### src/rtl/mathblock_mac_arbiter_if.sv
`default_nettype none
// ============================================================================
// Module      : mathblock_mac_arbiter_if
// Description : Request/result bundle between fabric clients and the shared
//               multiply-add arbiter. The arbiter side uses 'slave', the
//               client/test side uses 'master'.
// Revision    : 1.0 - initial release
// ============================================================================
interface mathblock_mac_arbiter_if #(
    parameter int NUM_REQ  = 4,
    parameter int A_WIDTH  = 18,
    parameter int P_WIDTH  = 44,
    parameter int ID_WIDTH = (NUM_REQ > 1) ? $clog2(NUM_REQ) : 1
);
    // Per-requester request channel, operands packed requester-major
    logic [NUM_REQ-1:0]         req_valid;
    logic [NUM_REQ-1:0]         req_ready;
    logic [NUM_REQ-1:0]         req_uns;
    logic [NUM_REQ*A_WIDTH-1:0] req_a;
    logic [NUM_REQ*A_WIDTH-1:0] req_b;
    logic [NUM_REQ*P_WIDTH-1:0] req_c;

    // Shared, tagged result channel
    logic                       res_valid;
    logic                       res_ready;
    logic [ID_WIDTH-1:0]        res_id;
    logic [P_WIDTH-1:0]         res_p;

    modport slave (
        input  req_valid,
        input  req_uns,
        input  req_a,
        input  req_b,
        input  req_c,
        input  res_ready,
        output req_ready,
        output res_valid,
        output res_id,
        output res_p
    );

    modport master (
        output req_valid,
        output req_uns,
        output req_a,
        output req_b,
        output req_c,
        output res_ready,
        input  req_ready,
        input  res_valid,
        input  res_id,
        input  res_p
    );
endinterface
`default_nettype wire

### src/rtl/mathblock_mac_arbiter.sv
`default_nettype none
// ============================================================================
// Module      : mathblock_mac_arbiter
// Description : Round-robin scheduler sharing one two-stage pipelined
//               multiply-add (p = a*b + c) between NUM_REQ requesters.
//               Signed 18x18 or unsigned 17x17 per request, results returned
//               in issue order tagged with the requester index.
// Revision    : 1.0 - initial release
// ============================================================================
module mathblock_mac_arbiter #(
    parameter int NUM_REQ  = 4,
    parameter int A_WIDTH  = 18,
    parameter int P_WIDTH  = 44,
    parameter int ID_WIDTH = (NUM_REQ > 1) ? $clog2(NUM_REQ) : 1
) (
    input  logic                     clk,
    input  logic                     reset_n,
    mathblock_mac_arbiter_if.slave   bus
);

    // One extra operand bit lets signed and unsigned ops share a signed multiply
    localparam int                c_op_width   = A_WIDTH + 1;
    localparam int                c_prod_width = 2 * c_op_width;
    localparam logic [ID_WIDTH:0] c_num_req    = (ID_WIDTH+1)'(NUM_REQ);
    localparam logic [ID_WIDTH-1:0] c_last_id  = ID_WIDTH'(NUM_REQ - 1);

    // ------------------------------------------------------------------
    // Declarations
    // ------------------------------------------------------------------
    logic                   w_en;
    logic                   w_any;
    logic                   w_accept;
    logic [ID_WIDTH-1:0]    w_grant_idx;
    logic [NUM_REQ-1:0]     w_ready;
    logic [ID_WIDTH-1:0]    w_cand [NUM_REQ];

    logic [A_WIDTH-1:0]     w_a [NUM_REQ];
    logic [A_WIDTH-1:0]     w_b [NUM_REQ];
    logic [P_WIDTH-1:0]     w_c [NUM_REQ];

    logic [ID_WIDTH-1:0]    r_last_grant;

    logic                   r_s1_valid;
    logic [A_WIDTH-1:0]     r_s1_a;
    logic [A_WIDTH-1:0]     r_s1_b;
    logic [P_WIDTH-1:0]     r_s1_c;
    logic                   r_s1_uns;
    logic [ID_WIDTH-1:0]    r_s1_id;

    logic signed [c_op_width-1:0]   w_op_a;
    logic signed [c_op_width-1:0]   w_op_b;
    logic signed [c_prod_width-1:0] w_prod;
    logic [P_WIDTH-1:0]             w_prod_ext;
    logic [P_WIDTH-1:0]             w_res_p;

    logic                   r_res_valid;
    logic [ID_WIDTH-1:0]    r_res_id;
    logic [P_WIDTH-1:0]     r_res_p;

    // ------------------------------------------------------------------
    // Per-requester operand unpacking and round-robin search order.
    // Candidate k is requester (last_grant + 1 + k) mod NUM_REQ, so
    // candidate 0 is the highest-priority requester this cycle.
    // ------------------------------------------------------------------
    generate
        for (genvar gi = 0; gi < NUM_REQ; gi++) begin : g_req
            localparam logic [ID_WIDTH:0] c_step = (ID_WIDTH+1)'(gi + 1);

            logic [ID_WIDTH:0] w_sum;

            assign w_a[gi] = bus.req_a[gi*A_WIDTH +: A_WIDTH];
            assign w_b[gi] = bus.req_b[gi*A_WIDTH +: A_WIDTH];
            assign w_c[gi] = bus.req_c[gi*P_WIDTH +: P_WIDTH];

            // Sum never exceeds 2*NUM_REQ-1, so one conditional subtract wraps it
            assign w_sum      = {1'b0, r_last_grant} + c_step;
            assign w_cand[gi] = (w_sum >= c_num_req) ? ID_WIDTH'(w_sum - c_num_req)
                                                     : w_sum[ID_WIDTH-1:0];
        end
    endgenerate

    // Pipeline advances whenever the output register is empty or being drained
    assign w_en     = !r_res_valid || bus.res_ready;
    assign w_accept = w_any && w_en && reset_n;

    // Pick the first valid requester in round-robin order (lowest k wins)
    always_comb begin
        w_any       = 1'b0;
        w_grant_idx = '0;
        for (int k = NUM_REQ - 1; k >= 0; k--) begin
            if (bus.req_valid[w_cand[k]]) begin
                w_any       = 1'b1;
                w_grant_idx = w_cand[k];
            end
        end
    end

    // One-hot ready to the granted requester, only when it will be accepted
    always_comb begin
        w_ready = '0;
        if (w_accept) begin
            w_ready[w_grant_idx] = 1'b1;
        end
    end

    assign bus.req_ready = w_ready;

    // Round-robin pointer moves only on an actual accept
    always_ff @(posedge clk) begin
        if (!reset_n) begin
            r_last_grant <= c_last_id;
        end else if (w_accept) begin
            r_last_grant <= w_grant_idx;
        end
    end

    // Stage 1: capture the granted requester's operation (bubble if none)
    always_ff @(posedge clk) begin
        if (!reset_n) begin
            r_s1_valid <= 1'b0;
            r_s1_a     <= '0;
            r_s1_b     <= '0;
            r_s1_c     <= '0;
            r_s1_uns   <= 1'b0;
            r_s1_id    <= '0;
        end else if (w_en) begin
            r_s1_valid <= w_accept;
            if (w_accept) begin
                r_s1_a   <= w_a[w_grant_idx];
                r_s1_b   <= w_b[w_grant_idx];
                r_s1_c   <= w_c[w_grant_idx];
                r_s1_uns <= bus.req_uns[w_grant_idx];
                r_s1_id  <= w_grant_idx;
            end
        end
    end

    // Operand conditioning: unsigned ops clear the top bit and extend with
    // zero; signed ops sign-extend. Both then fit one signed multiplier.
    always_comb begin
        if (r_s1_uns) begin
            w_op_a = {2'b00, r_s1_a[A_WIDTH-2:0]};
            w_op_b = {2'b00, r_s1_b[A_WIDTH-2:0]};
        end else begin
            w_op_a = {r_s1_a[A_WIDTH-1], r_s1_a};
            w_op_b = {r_s1_b[A_WIDTH-1], r_s1_b};
        end
    end

    // Product is sign-extended (zero for unsigned, since it is non-negative)
    // and added to c; the sum wraps modulo 2^P_WIDTH.
    assign w_prod     = w_op_a * w_op_b;
    assign w_prod_ext = P_WIDTH'(w_prod);
    assign w_res_p    = w_prod_ext + r_s1_c;

    // Stage 2: result register, frozen under backpressure
    always_ff @(posedge clk) begin
        if (!reset_n) begin
            r_res_valid <= 1'b0;
            r_res_id    <= '0;
            r_res_p     <= '0;
        end else if (w_en) begin
            r_res_valid <= r_s1_valid;
            r_res_id    <= r_s1_id;
            r_res_p     <= w_res_p;
        end
    end

    assign bus.res_valid = r_res_valid;
    assign bus.res_id    = r_res_id;
    assign bus.res_p     = r_res_p;

endmodule
`default_nettype wire

### src/flat_wrapper.sv
// flat-port wrapper written by rule: the top's interface ports become plain ports
module mathblock_mac_arbiter_flat 
#(
    parameter int NUM_REQ  = 4,
    parameter int A_WIDTH  = 18,
    parameter int P_WIDTH  = 44,
    parameter int ID_WIDTH = (NUM_REQ > 1) ? $clog2(NUM_REQ) : 1
)
  (clk, reset_n, bus_req_valid, bus_req_uns, bus_req_a, bus_req_b, bus_req_c, bus_res_ready, bus_req_ready, bus_res_valid, bus_res_id, bus_res_p);
  mathblock_mac_arbiter_if #(.NUM_REQ(NUM_REQ), .A_WIDTH(A_WIDTH), .P_WIDTH(P_WIDTH), .ID_WIDTH(ID_WIDTH)) bus_i ();
  input  logic clk;
  input  logic reset_n;
  input wire logic [$bits(bus_i.req_valid)-1:0] bus_req_valid;
  input wire logic [$bits(bus_i.req_uns)-1:0] bus_req_uns;
  input wire logic [$bits(bus_i.req_a)-1:0] bus_req_a;
  input wire logic [$bits(bus_i.req_b)-1:0] bus_req_b;
  input wire logic [$bits(bus_i.req_c)-1:0] bus_req_c;
  input wire logic [$bits(bus_i.res_ready)-1:0] bus_res_ready;
  output wire logic [$bits(bus_i.req_ready)-1:0] bus_req_ready;
  output wire logic [$bits(bus_i.res_valid)-1:0] bus_res_valid;
  output wire logic [$bits(bus_i.res_id)-1:0] bus_res_id;
  output wire logic [$bits(bus_i.res_p)-1:0] bus_res_p;
  assign bus_i.req_valid = bus_req_valid;
  assign bus_i.req_uns = bus_req_uns;
  assign bus_i.req_a = bus_req_a;
  assign bus_i.req_b = bus_req_b;
  assign bus_i.req_c = bus_req_c;
  assign bus_i.res_ready = bus_res_ready;
  assign bus_req_ready = bus_i.req_ready;
  assign bus_res_valid = bus_i.res_valid;
  assign bus_res_id = bus_i.res_id;
  assign bus_res_p = bus_i.res_p;
  mathblock_mac_arbiter #(.NUM_REQ(NUM_REQ), .A_WIDTH(A_WIDTH), .P_WIDTH(P_WIDTH), .ID_WIDTH(ID_WIDTH)) u_core (.clk(clk), .reset_n(reset_n), .bus(bus_i));
endmodule
### config.mk
export PLATFORM = asap7
export DESIGN_NAME = mathblock_mac_arbiter_flat
export DESIGN_NICKNAME = d
export VERILOG_FILES = /design/src/rtl/mathblock_mac_arbiter_if.sv /design/src/rtl/mathblock_mac_arbiter.sv /design/src/flat_wrapper.sv
export SDC_FILE = /design/constraint.sdc
export NUM_CORES = 1
export LEC_CHECK = 0
export BUFFER_PORTS_ARGS = -buffer_cell BUFx2_ASAP7_75t_R
export CORE_ASPECT_RATIO = 1.25
export CORE_MARGIN = 1
export CORE_UTILIZATION = 35
export CORNER = TC
export DETAILED_ROUTE_END_ITERATION = 8
export PLACE_DENSITY_LB_ADDON = 0.12
export REMOVE_ABC_BUFFERS = 1
export SLEW_MARGIN = 20
export SYNTH_ARGS = -nofsm -noshare
export SYNTH_HDL_FRONTEND = slang
export SYNTH_SLANG_ARGS = --single-unit
### constraint.sdc
# times in ps, capacitances in fF
create_clock -name clk -period 1620 [get_ports clk]
set_input_delay 324 -clock clk [delete_from_list [all_inputs] [get_ports clk]]
set_output_delay 324 -clock clk [all_outputs]
set_load 3 [all_outputs]
==> results of run 1 <==
## state kept, by name, summed over array words and instances (netlist names)
| name | flops |
|---|---|
| u_core.r_s1_c | 44 |
| u_core.r_s1_b | 18 |
| u_core.bus.res_valid | 1 |
| u_core.r_s1_uns | 1 |
| u_core.bus.res_p | 44 |
| u_core.r_s1_valid | 1 |
| u_core.bus.res_id | 2 |
| u_core.r_s1_a | 18 |
| u_core.r_s1_id | 2 |
| u_core.r_last_grant | 2 |
## layout make-up
class                      instances  share of cell area
clock inverter                    10             0.00367
timing repair buffer             432              0.0822
clock buffer                      22              0.0154
sequential                       133              0.0976
multi-input combinational       2325               0.700
tap                              331              0.0243
inverter                         698              0.0769
## stage by stage
step,hold slack [ps],setup WS (ps),power [mW]
3_5_place_dp,55.9,202,2.22
2_1_floorplan,54.8,266,2.00
5_1_grt,52.4,137,2.46
6_report,51.8,183,2.34
3_3_place_gp,56.2,208,2.21
4_1_cts,50.8,196,2.36
## power by group through the flow
stage	logic, mW	clock network (mW)	registers [mW]
finish	2.03	0.139	0.175
global route	2.14	0.146	0.176
CTS	2.04	0.142	0.176
detailed placement	2.04	0	0.179
global placement	2.03	0	0.179
floorplan	1.81	0	0.195
## worst max path at each step
stage	to	slack (ps)	depth (start not counted)	startpoint
2_1_floorplan	u_core.bus.res_p[43]	266	27	u_core.r_s1_a[2]
3_3_place_gp	u_core.bus.res_p[43]	208	29	u_core.r_s1_a[0]
3_5_place_dp	u_core.bus.res_p[43]	202	29	u_core.r_s1_a[0]
4_1_cts	u_core.bus.res_p[43]	196	28	u_core.r_s1_a[1]
5_1_grt	u_core.bus.res_p[43]	137	29	u_core.r_s1_a[0]
6_report	u_core.bus.res_p[43]	183	29	u_core.r_s1_a[0]
## layer usage
metal | track usage | up-vias | wire length (µm)
M6 | 0 | 0 | 0
M7 | 0 | - | 0
M3 | 0.210 | 1224 | 4840
M4 | 0.0185 | 267 | 587
M2 | 0.238 | 15600 | 3950
M1 | - | 10400 | -
M5 | 0.0240 | 4 | 327
## logic make-up after synthesis
| kind of cell | count (synthesis) | share of synthesized area |
|---|---|---|
| flip-flops | 133 | 0.107 |
| XOR/XNOR | 260 | 0.116 |
| AND/OR/NAND/NOR | 1082 | 0.269 |
| AO/OA/AOI/OAI | 598 | 0.184 |
| adder cells (fa/ha/maj) | 385 | 0.202 |
| buffers and inverters | 883 | 0.122 |
## cells in the final DEF (no fill, tap or decap), types with 6 or more instances in the layout
master and count:
MAJx2 77, AND3x1 100, AOI211x1 8, AO222x2 37
BUFx16f 16, NOR3x1 8, BUFx2 381, XNOR2x2 185
AO21x1 279, INVx1 697, AO211x2 11, DFFHQNx1 133
NOR2x1 343, AND4x1 19, NAND2x1 85, AO32x1 9
AOI21x1 39, XOR2x2 70, OR4x1 25, OA21x2 69
NAND3x1 7, FAx1 308, OR2x2 91, OR5x1 11
OAI21x1 45, AND5x1 8, AO22x1 8, OR3x1 87
AO31x2 6, BUFx3 46, AND2x2 295, OA211x2 63
## worst register-to-register path: cells and delay by family (launching register included)
| family | cells | stage delay [ps] |
|---|---|---|
| adders and majority gates | 4 | 408 |
| AOI/OAI and AO/OA | 9 | 303 |
| and+or+nand+nor | 8 | 301 |
| buffers and inverters | 6 | 281 |
| xor gates and xnor gates | 2 | 71 |
| DFF | 1 | 50 |
==> qor.yml, run 1 <==
status: "finished clean"
clockRootBuffer: "BUFx8"
clk_latency_ps: 93
fin_tns_setup_ps: 0
drive_gt1_frac: 0.382
core.rowCount: 132
power.share.clock: 0.059
grt_max_degree: 94
drc: 0
cp-end-kind: "register"
dp_hpwl_mm: 7.90
cts_htree_levels: 4
r2r_start: "u_core.r_s1_a[0]"
grt_pass1_vias: 26100
cts.repair.resized: 0
fp.dieH_um: 37.9
via_per_inst: 6.96
multiInputGateArea_um2: 278
synth_top_cell_area_share: 0.174
routed_wl_mm: 9.71
internal_power_mw: 1.23
clk_pin_slew_ps: 15
post-cts-setup-buffers: 0
synth_area_leaders: "FAx1, DFFHQNx1, INVx1, NOR2x1, XNOR2x2"
reg2reg_to: "u_core.bus.res_p[43]"
drt_iter0_drc: 651
max_slew_margin: 0.277
holdPathEnd: "u_core.bus.res_valid"
nFillCells: 5599
fmax_mhz: 696
hold_class: "reg -> reg"
grt_usage: 0.101
cts_inserted_buffers: 17
cp_slowest_cell: "FAx1"
fin_nets: 4246
skew_ps: 14.8
die_x_um: 30.7
syn_inst: 3341
grt_first_pass_wirelength_mm: 14.7
io_pins: 382
worstSetupPathType: "reg -> reg"
worst_hold_path.num_cells: 1
antenna-diode-count: 0
setup_violations: 0
regArea_um2: 38.8
synth_seq_cells: 133
max_slew.worst_pin.slew_ps: 231
cp_num_buf_inv: 6
yosys-top-cells-count: "INVx1, NOR2x1, FAx1"
clock_path_buffers: 2
final_cell_area_um2: 398
post-route-period-util: 0.887
syn-cell-area_um2: 361
ctsHoldBuffers: 0
synth_area_leader_cell: "FAx1"
synth_most_common_cell: "INVx1"
hold_viol: 0
hp-start: "u_core.r_s1_valid"
critPathMaxStageDelay_ps: 156
period_needed_ps: 1437
drv_slew: 0
combinationalPowerShare: 0.866
drt-wirelength-per-cell_um: 2.46
dieArea_mm2: 0.00117
cp_max_fo: 31
yosysWarnings: 1
power_density_mw_per_mm2: 5890
placed_cells: 3917
rrSetupSlack_ps: 183
rsz0062_at_grt: "false"
critPathLaunchType: "register"
r2r_cells: 29
irDropWorstVdd_v: 0.00249
syn2layout_area_growth_pct: 10.1
cts.sinks: 133
ys_seq_area_frac: 0.107
fin_util: 0.389
start_util: 0.353
critPathArrivalTime_ps: 1506
crit_top_cell: "INVx1"
p_leak_nw: 346
avgSynthCellArea_um2: 0.108
dr.pass1.iters: 4
finalWeightedCongestion: 0.606
drv_cap: 0
grt_remaining_overflow: 0
drt.antenna.violating_nets: 0
swShare: 0.473
synth-async-reset-ratio: 0
path_delay_family: "adder cells"
switchingPower_mw: 1.11
power_frac_seq: 0.075
ys.flop_type: "DFFHQNx1"
cts_tree: "done"
worst_ep_required_time_ps: 1689
vias: 27500
dpl_cell_area_um2: 390
synth_cell_types: 46
coreArea_mm2: 0.00102
fin_cells: 3951
portBuffers: 381
Power figures use the tool's default switching activity.
==> inputs of run 2 (changes only) <==
--- a/config.mk
+++ b/config.mk
@@ -5,7 +5,10 @@
 export SDC_FILE = /design/constraint.sdc
 export NUM_CORES = 1
 export LEC_CHECK = 0
+export ABC_AREA = 1
 export BUFFER_PORTS_ARGS = -buffer_cell BUFx2_ASAP7_75t_R
+export CELL_PAD_IN_SITES_DETAIL_PLACEMENT = 1
+export CELL_PAD_IN_SITES_GLOBAL_PLACEMENT = 2
 export CORE_ASPECT_RATIO = 1.25
 export CORE_MARGIN = 1
 export CORE_UTILIZATION = 35
==> qor.yml, run 2 <==
drt-wirelength-per-cell_um: 2.69
cp_slowest_cell: "DFFHQNx1"
avgSynthCellArea_um2: 0.107
rrSetupSlack_ps: 354
placed_cells: 3926
fmax_mhz: 790
core.rowCount: 132
critPathLaunchType: "register"
critPathArrivalTime_ps: 1347
yosysWarnings: 1
fp.dieH_um: 37.8
synth_cell_types: 40
worst_ep_required_time_ps: 1701
vias: 27600
synth_top_cell_area_share: 0.175
portBuffers: 381
worst_hold_path.num_cells: 2
r2r_start: "u_core.r_s1_b[3]"
final_cell_area_um2: 397
synth_area_leaders: "FAx1, NOR2x1, DFFHQNx1, INVx1, XOR2x2"
drv_cap: 0
holdPathEnd: "u_core.bus.res_valid"
dpl_cell_area_um2: 387
cts.repair.resized: 0
post-route-period-util: 0.781
ys_seq_area_frac: 0.108
r2r_cells: 33
cts_inserted_buffers: 17
synth_most_common_cell: "INVx1"
mostFrequentLayoutCell: "INVx1"
max_slew_margin: 0.186
hp-start: "u_core.r_s1_valid"
syn_inst: 3336
rsz0062_at_grt: "false"
finalWeightedCongestion: 0.596
ctsHoldBuffers: 0
skew_ps: 34.0
antenna-diode-count: 0
synth_area_leader_cell: "FAx1"
drc: 0
critPathMaxStageDelay_ps: 139
start_util: 0.352
grt_pass1_vias: 28000
clock_path_buffers: 2
yosys-top-cells-count: "INVx1, NOR2x1, FAx1"
post-cts-setup-buffers: 0
fin_nets: 4255
reg2reg_to: "u_core.bus.res_p[42]"
coreArea_mm2: 0.00102
synth_seq_cells: 133
ys.flop_type: "DFFHQNx1"
worstSetupPathType: "reg -> reg"
syn-cell-area_um2: 358
routed_wl_mm: 10.6
syn2layout_area_growth_pct: 10.9
cts_tree: "done"
status: "finished clean"
grt_max_degree: 117
grt_usage: 0.112
cp-end-kind: "register"
max_slew.worst_pin.slew_ps: 260
dp_hpwl_mm: 8.75
dr.pass1.iters: 4
die_x_um: 30.6
clk_pin_slew_ps: 17
hold_viol: 0
synth-async-reset-ratio: 0
cts_htree_levels: 4
via_per_inst: 6.97
drv_slew: 0
layout_common_cells: "INVx1, NOR2x1, BUFx2"
clk_latency_ps: 107
cts.sinks: 133
drt_iter0_drc: 654
drt.antenna.violating_nets: 0
grt_remaining_overflow: 0
setup_violations: 0
crit_top_cell: "AOI21x1"
drive_gt1_frac: 0.283
cp_max_fo: 19
dieArea_mm2: 0.00116
fin_tns_setup_ps: 0
grt_first_pass_wirelength_mm: 16.1
hold_class: "reg -> reg"
period_needed_ps: 1266
fin_cells: 3960
clockRootBuffer: "BUFx8"
io_pins: 382
run 2: logic make-up (layout without fill, tap and decap cells):
| logic type | Yosys count | after routing | synth area share |
|---|---|---|---|
| buffers and inverters | 973 | 1266 | 0.135 |
| and+or+nand+nor | 932 | 932 | 0.242 |
| xor gates and xnor gates | 217 | 217 | 0.0973 |
| AOI/OAI and AO/OA | 763 | 763 | 0.239 |
| adders and majority gates | 318 | 318 | 0.179 |
| DFF | 133 | 133 | 0.108 |
run 2: area by class of cell:
| type | count | area (µm²) |
|---|---|---|
| Clock inverter | 12 | 3.08 |
| Sequential cell | 133 | 38.8 |
| Timing Repair Buffer | 429 | 32.7 |
| Inverter | 805 | 35.5 |
| Fill cell | 6749 | 621 |
| Multi-Input combinational cell | 2230 | 271 |
| Clock buffer | 20 | 6.30 |
| Tap cell | 331 | 9.65 |
run 2: metrics by stage:
step / setup WS, ps / util / hold slack [ps]
after detailed placement: 342 / 0.380 / 67.3
after global routing: 283 / 0.390 / 66.0
final: 354 / 0.390 / 61.9
after global placement: 365 / 0.380 / 67.2
after floorplan: 125 / - / 64.6
after CTS: 341 / 0.390 / 62.7
run 2: metal layers:
layer	wire length, µm	vias up	global-route usage
M1	-	10200	-
M5	257	2	0.0206
M7	0	-	0
M6	0	0	0
M4	701	227	0.0224
M2	4300	15900	0.261
M3	5390	1250	0.238
run 2: how the worst max path moves through the flow:
stage          slack (ps)             start  cells past startpoint                   end
2_1_floorplan         125     bus_res_ready                      5      bus_req_ready[0]
3_3_place_gp          365  u_core.r_s1_b[3]                     33  u_core.bus.res_p[42]
3_5_place_dp          342  u_core.r_s1_b[3]                     33  u_core.bus.res_p[42]
4_1_cts               341  u_core.r_s1_b[3]                     33  u_core.bus.res_p[42]
5_1_grt               283  u_core.r_s1_b[3]                     33  u_core.bus.res_p[42]
6_report              354  u_core.r_s1_b[3]                     33  u_core.bus.res_p[42]
run 2: critical path: cells and delay by family, from the launching register on:
| family | cells | cell delay (ps) |
|---|---|---|
| DFF | 1 | 139 |
| AOI/OAI and AO/OA | 10 | 247 |
| buffers and inverters | 6 | 151 |
| adders and majority gates | 5 | 360 |
| and+or+nand+nor | 10 | 256 |
| xor gates and xnor gates | 2 | 92 |
Power of run 2 is left out: the tool's default activity adds up to more than one toggle a clock period on the data nets, which glitch-free logic cannot reach.
==> inputs of run 3 (changes only) <==
==> constraint.sdc (replaced) <==
# times in ps, capacitances in fF
create_clock -name clk -period 1255 [get_ports clk]
set_input_delay 251 -clock clk [delete_from_list [all_inputs] [get_ports clk]]
set_output_delay 251 -clock clk [all_outputs]
set_load 3 [all_outputs]
==> qor.yml, run 3 (synthesized netlist as in run 2, its figures left out) <==
drv_cap: 0
skew_ps: 18.5
cts_htree_levels: 4
fin_nets: 4268
cts_tree: "done"
grt_remaining_overflow: 0
die_x_um: 30.6
drt.antenna.violating_nets: 0
critPathMaxStageDelay_ps: 112
rsz0062_at_grt: "false"
routed_wl_mm: 11.0
max_slew_margin: 0.218
portBuffers: 381
hold_viol: 0
hold_class: "reg -> reg"
dieArea_mm2: 0.00116
start_util: 0.352
drc: 0
critPathLaunchType: "register"
finalWeightedCongestion: 0.631
drt_iter0_drc: 505
layout_common_cells: "INVx1, NOR2x1, BUFx2"
critPathArrivalTime_ps: 1257
ctsHoldBuffers: 0
clk_latency_ps: 95
max_slew.worst_pin.slew_ps: 250
syn2layout_area_growth_pct: 11.1
period_needed_ps: 1186
drt-wirelength-per-cell_um: 2.78
grt_usage: 0.116
final_cell_area_um2: 398
core.rowCount: 132
crit_top_cell: "FAx1"
io_pins: 382
cp_slowest_cell: "FAx1"
fmax_mhz: 843
route.m3.wl_mm: 5.66
dr.pass1.iters: 5
clockRootBuffer: "BUFx8"
cts.sinks: 133
cp-end-kind: "register"
cp_max_fo: 13
vias: 27900
setup_violations: 0
grt_first_pass_wirelength_mm: 16.5
cts.repair.resized: 0
post-cts-setup-buffers: 0
mostFrequentLayoutCell: "INVx1"
clock_path_buffers: 2
coreArea_mm2: 0.00102
drv_slew: 0
grt_pass1_vias: 27900
worstSetupPathType: "reg -> reg"
cts_inserted_buffers: 17
wl_m2_mm: 4.41
post-route-period-util: 0.945
cp_num_buf_inv: 5
status: "finished clean"
grt_max_degree: 68
fp.dieH_um: 37.8
clk_pin_slew_ps: 16
antenna-diode-count: 0
drive_gt1_frac: 0.286
path_delay_family: "adder cells"
via_per_inst: 7.02
dp_hpwl_mm: 9.23
m4_length_um: 696
dpl_cell_area_um2: 389
worst_ep_required_time_ps: 1326
==> run 3: worst paths after layout <==
check / from / endpoint / slack (ps) / cells past startpoint
worst max-delay path: u_core.r_s1_b[10] / u_core.bus.res_p[42] / 69 / 26
worst min-delay path: u_core.bus.res_p[31] / u_core.bus.res_p[31] / 67 / 2
worst max register to register: u_core.r_s1_b[10] / u_core.bus.res_p[42] / 69 / 26
worst min register to register: u_core.bus.res_p[31] / u_core.bus.res_p[31] / 67 / 2
==> run 3: metal layers <==
metal | vias up | GRT usage | part of all wire
M7 | - | 0 | 0
M6 | 0 | 0 | 0
M5 | 0 | 0.0219 | 0.025
M4 | 222 | 0.0223 | 0.063
M3 | 1286 | 0.249 | 0.51
M2 | 16100 | 0.266 | 0.40
M1 | 10300 | - | -
==> run 3: worst register-to-register path: stages (launching register included) <==
cell and delay, ps:
DFFHQNx1 104, INVx1 64, AND3x1 53, AO22x1 63, FAx1 114, FAx1 98
FAx1 73, INVx1 23, FAx1 53, INVx1 20, FAx1 76, XOR2x2 50
XOR2x2 37, AND2x2 30, AND2x2 21, INVx1 8, AND5x1 45, NAND2x2 31
XNOR2x1 48, INVx2 22, NAND2x2 17, NOR2x1 19, AND3x1 30, OAI21x1 18
NAND2x1 16, AOI21x1 11, AOI21x1 17
==> run 3: per-stage QoR <==
stage / hold WS (ps) / setup TNS, ps / utilization / instances / setup slack [ps]
2_1_floorplan: 64.6 / -323 / - / 3168 / -94.3
3_3_place_gp: 67.1 / 0 / 0.382 / 3939 / 66.0
3_5_place_dp: 66.6 / 0 / 0.382 / 3939 / 32.4
4_1_cts: 67.4 / 0 / 0.391 / 3971 / 34.5
5_1_grt: 69.1 / 0 / 0.391 / 3973 / 20.8
6_report: 67.4 / 0 / 0.391 / 3973 / 68.5
==> run 3: layout make-up <==
type / count / area [µm²]
multi-input cells: 2230 / 271
inverters: 805 / 35.5
well taps: 331 / 9.65
flip-flops and latches: 133 / 38.8
clock inverters: 11 / 2.35
repair buffers: 442 / 33.5
fillers: 6823 / 620
clock buffers: 21 / 7.06
Power of run 3 is left out for the same reason.
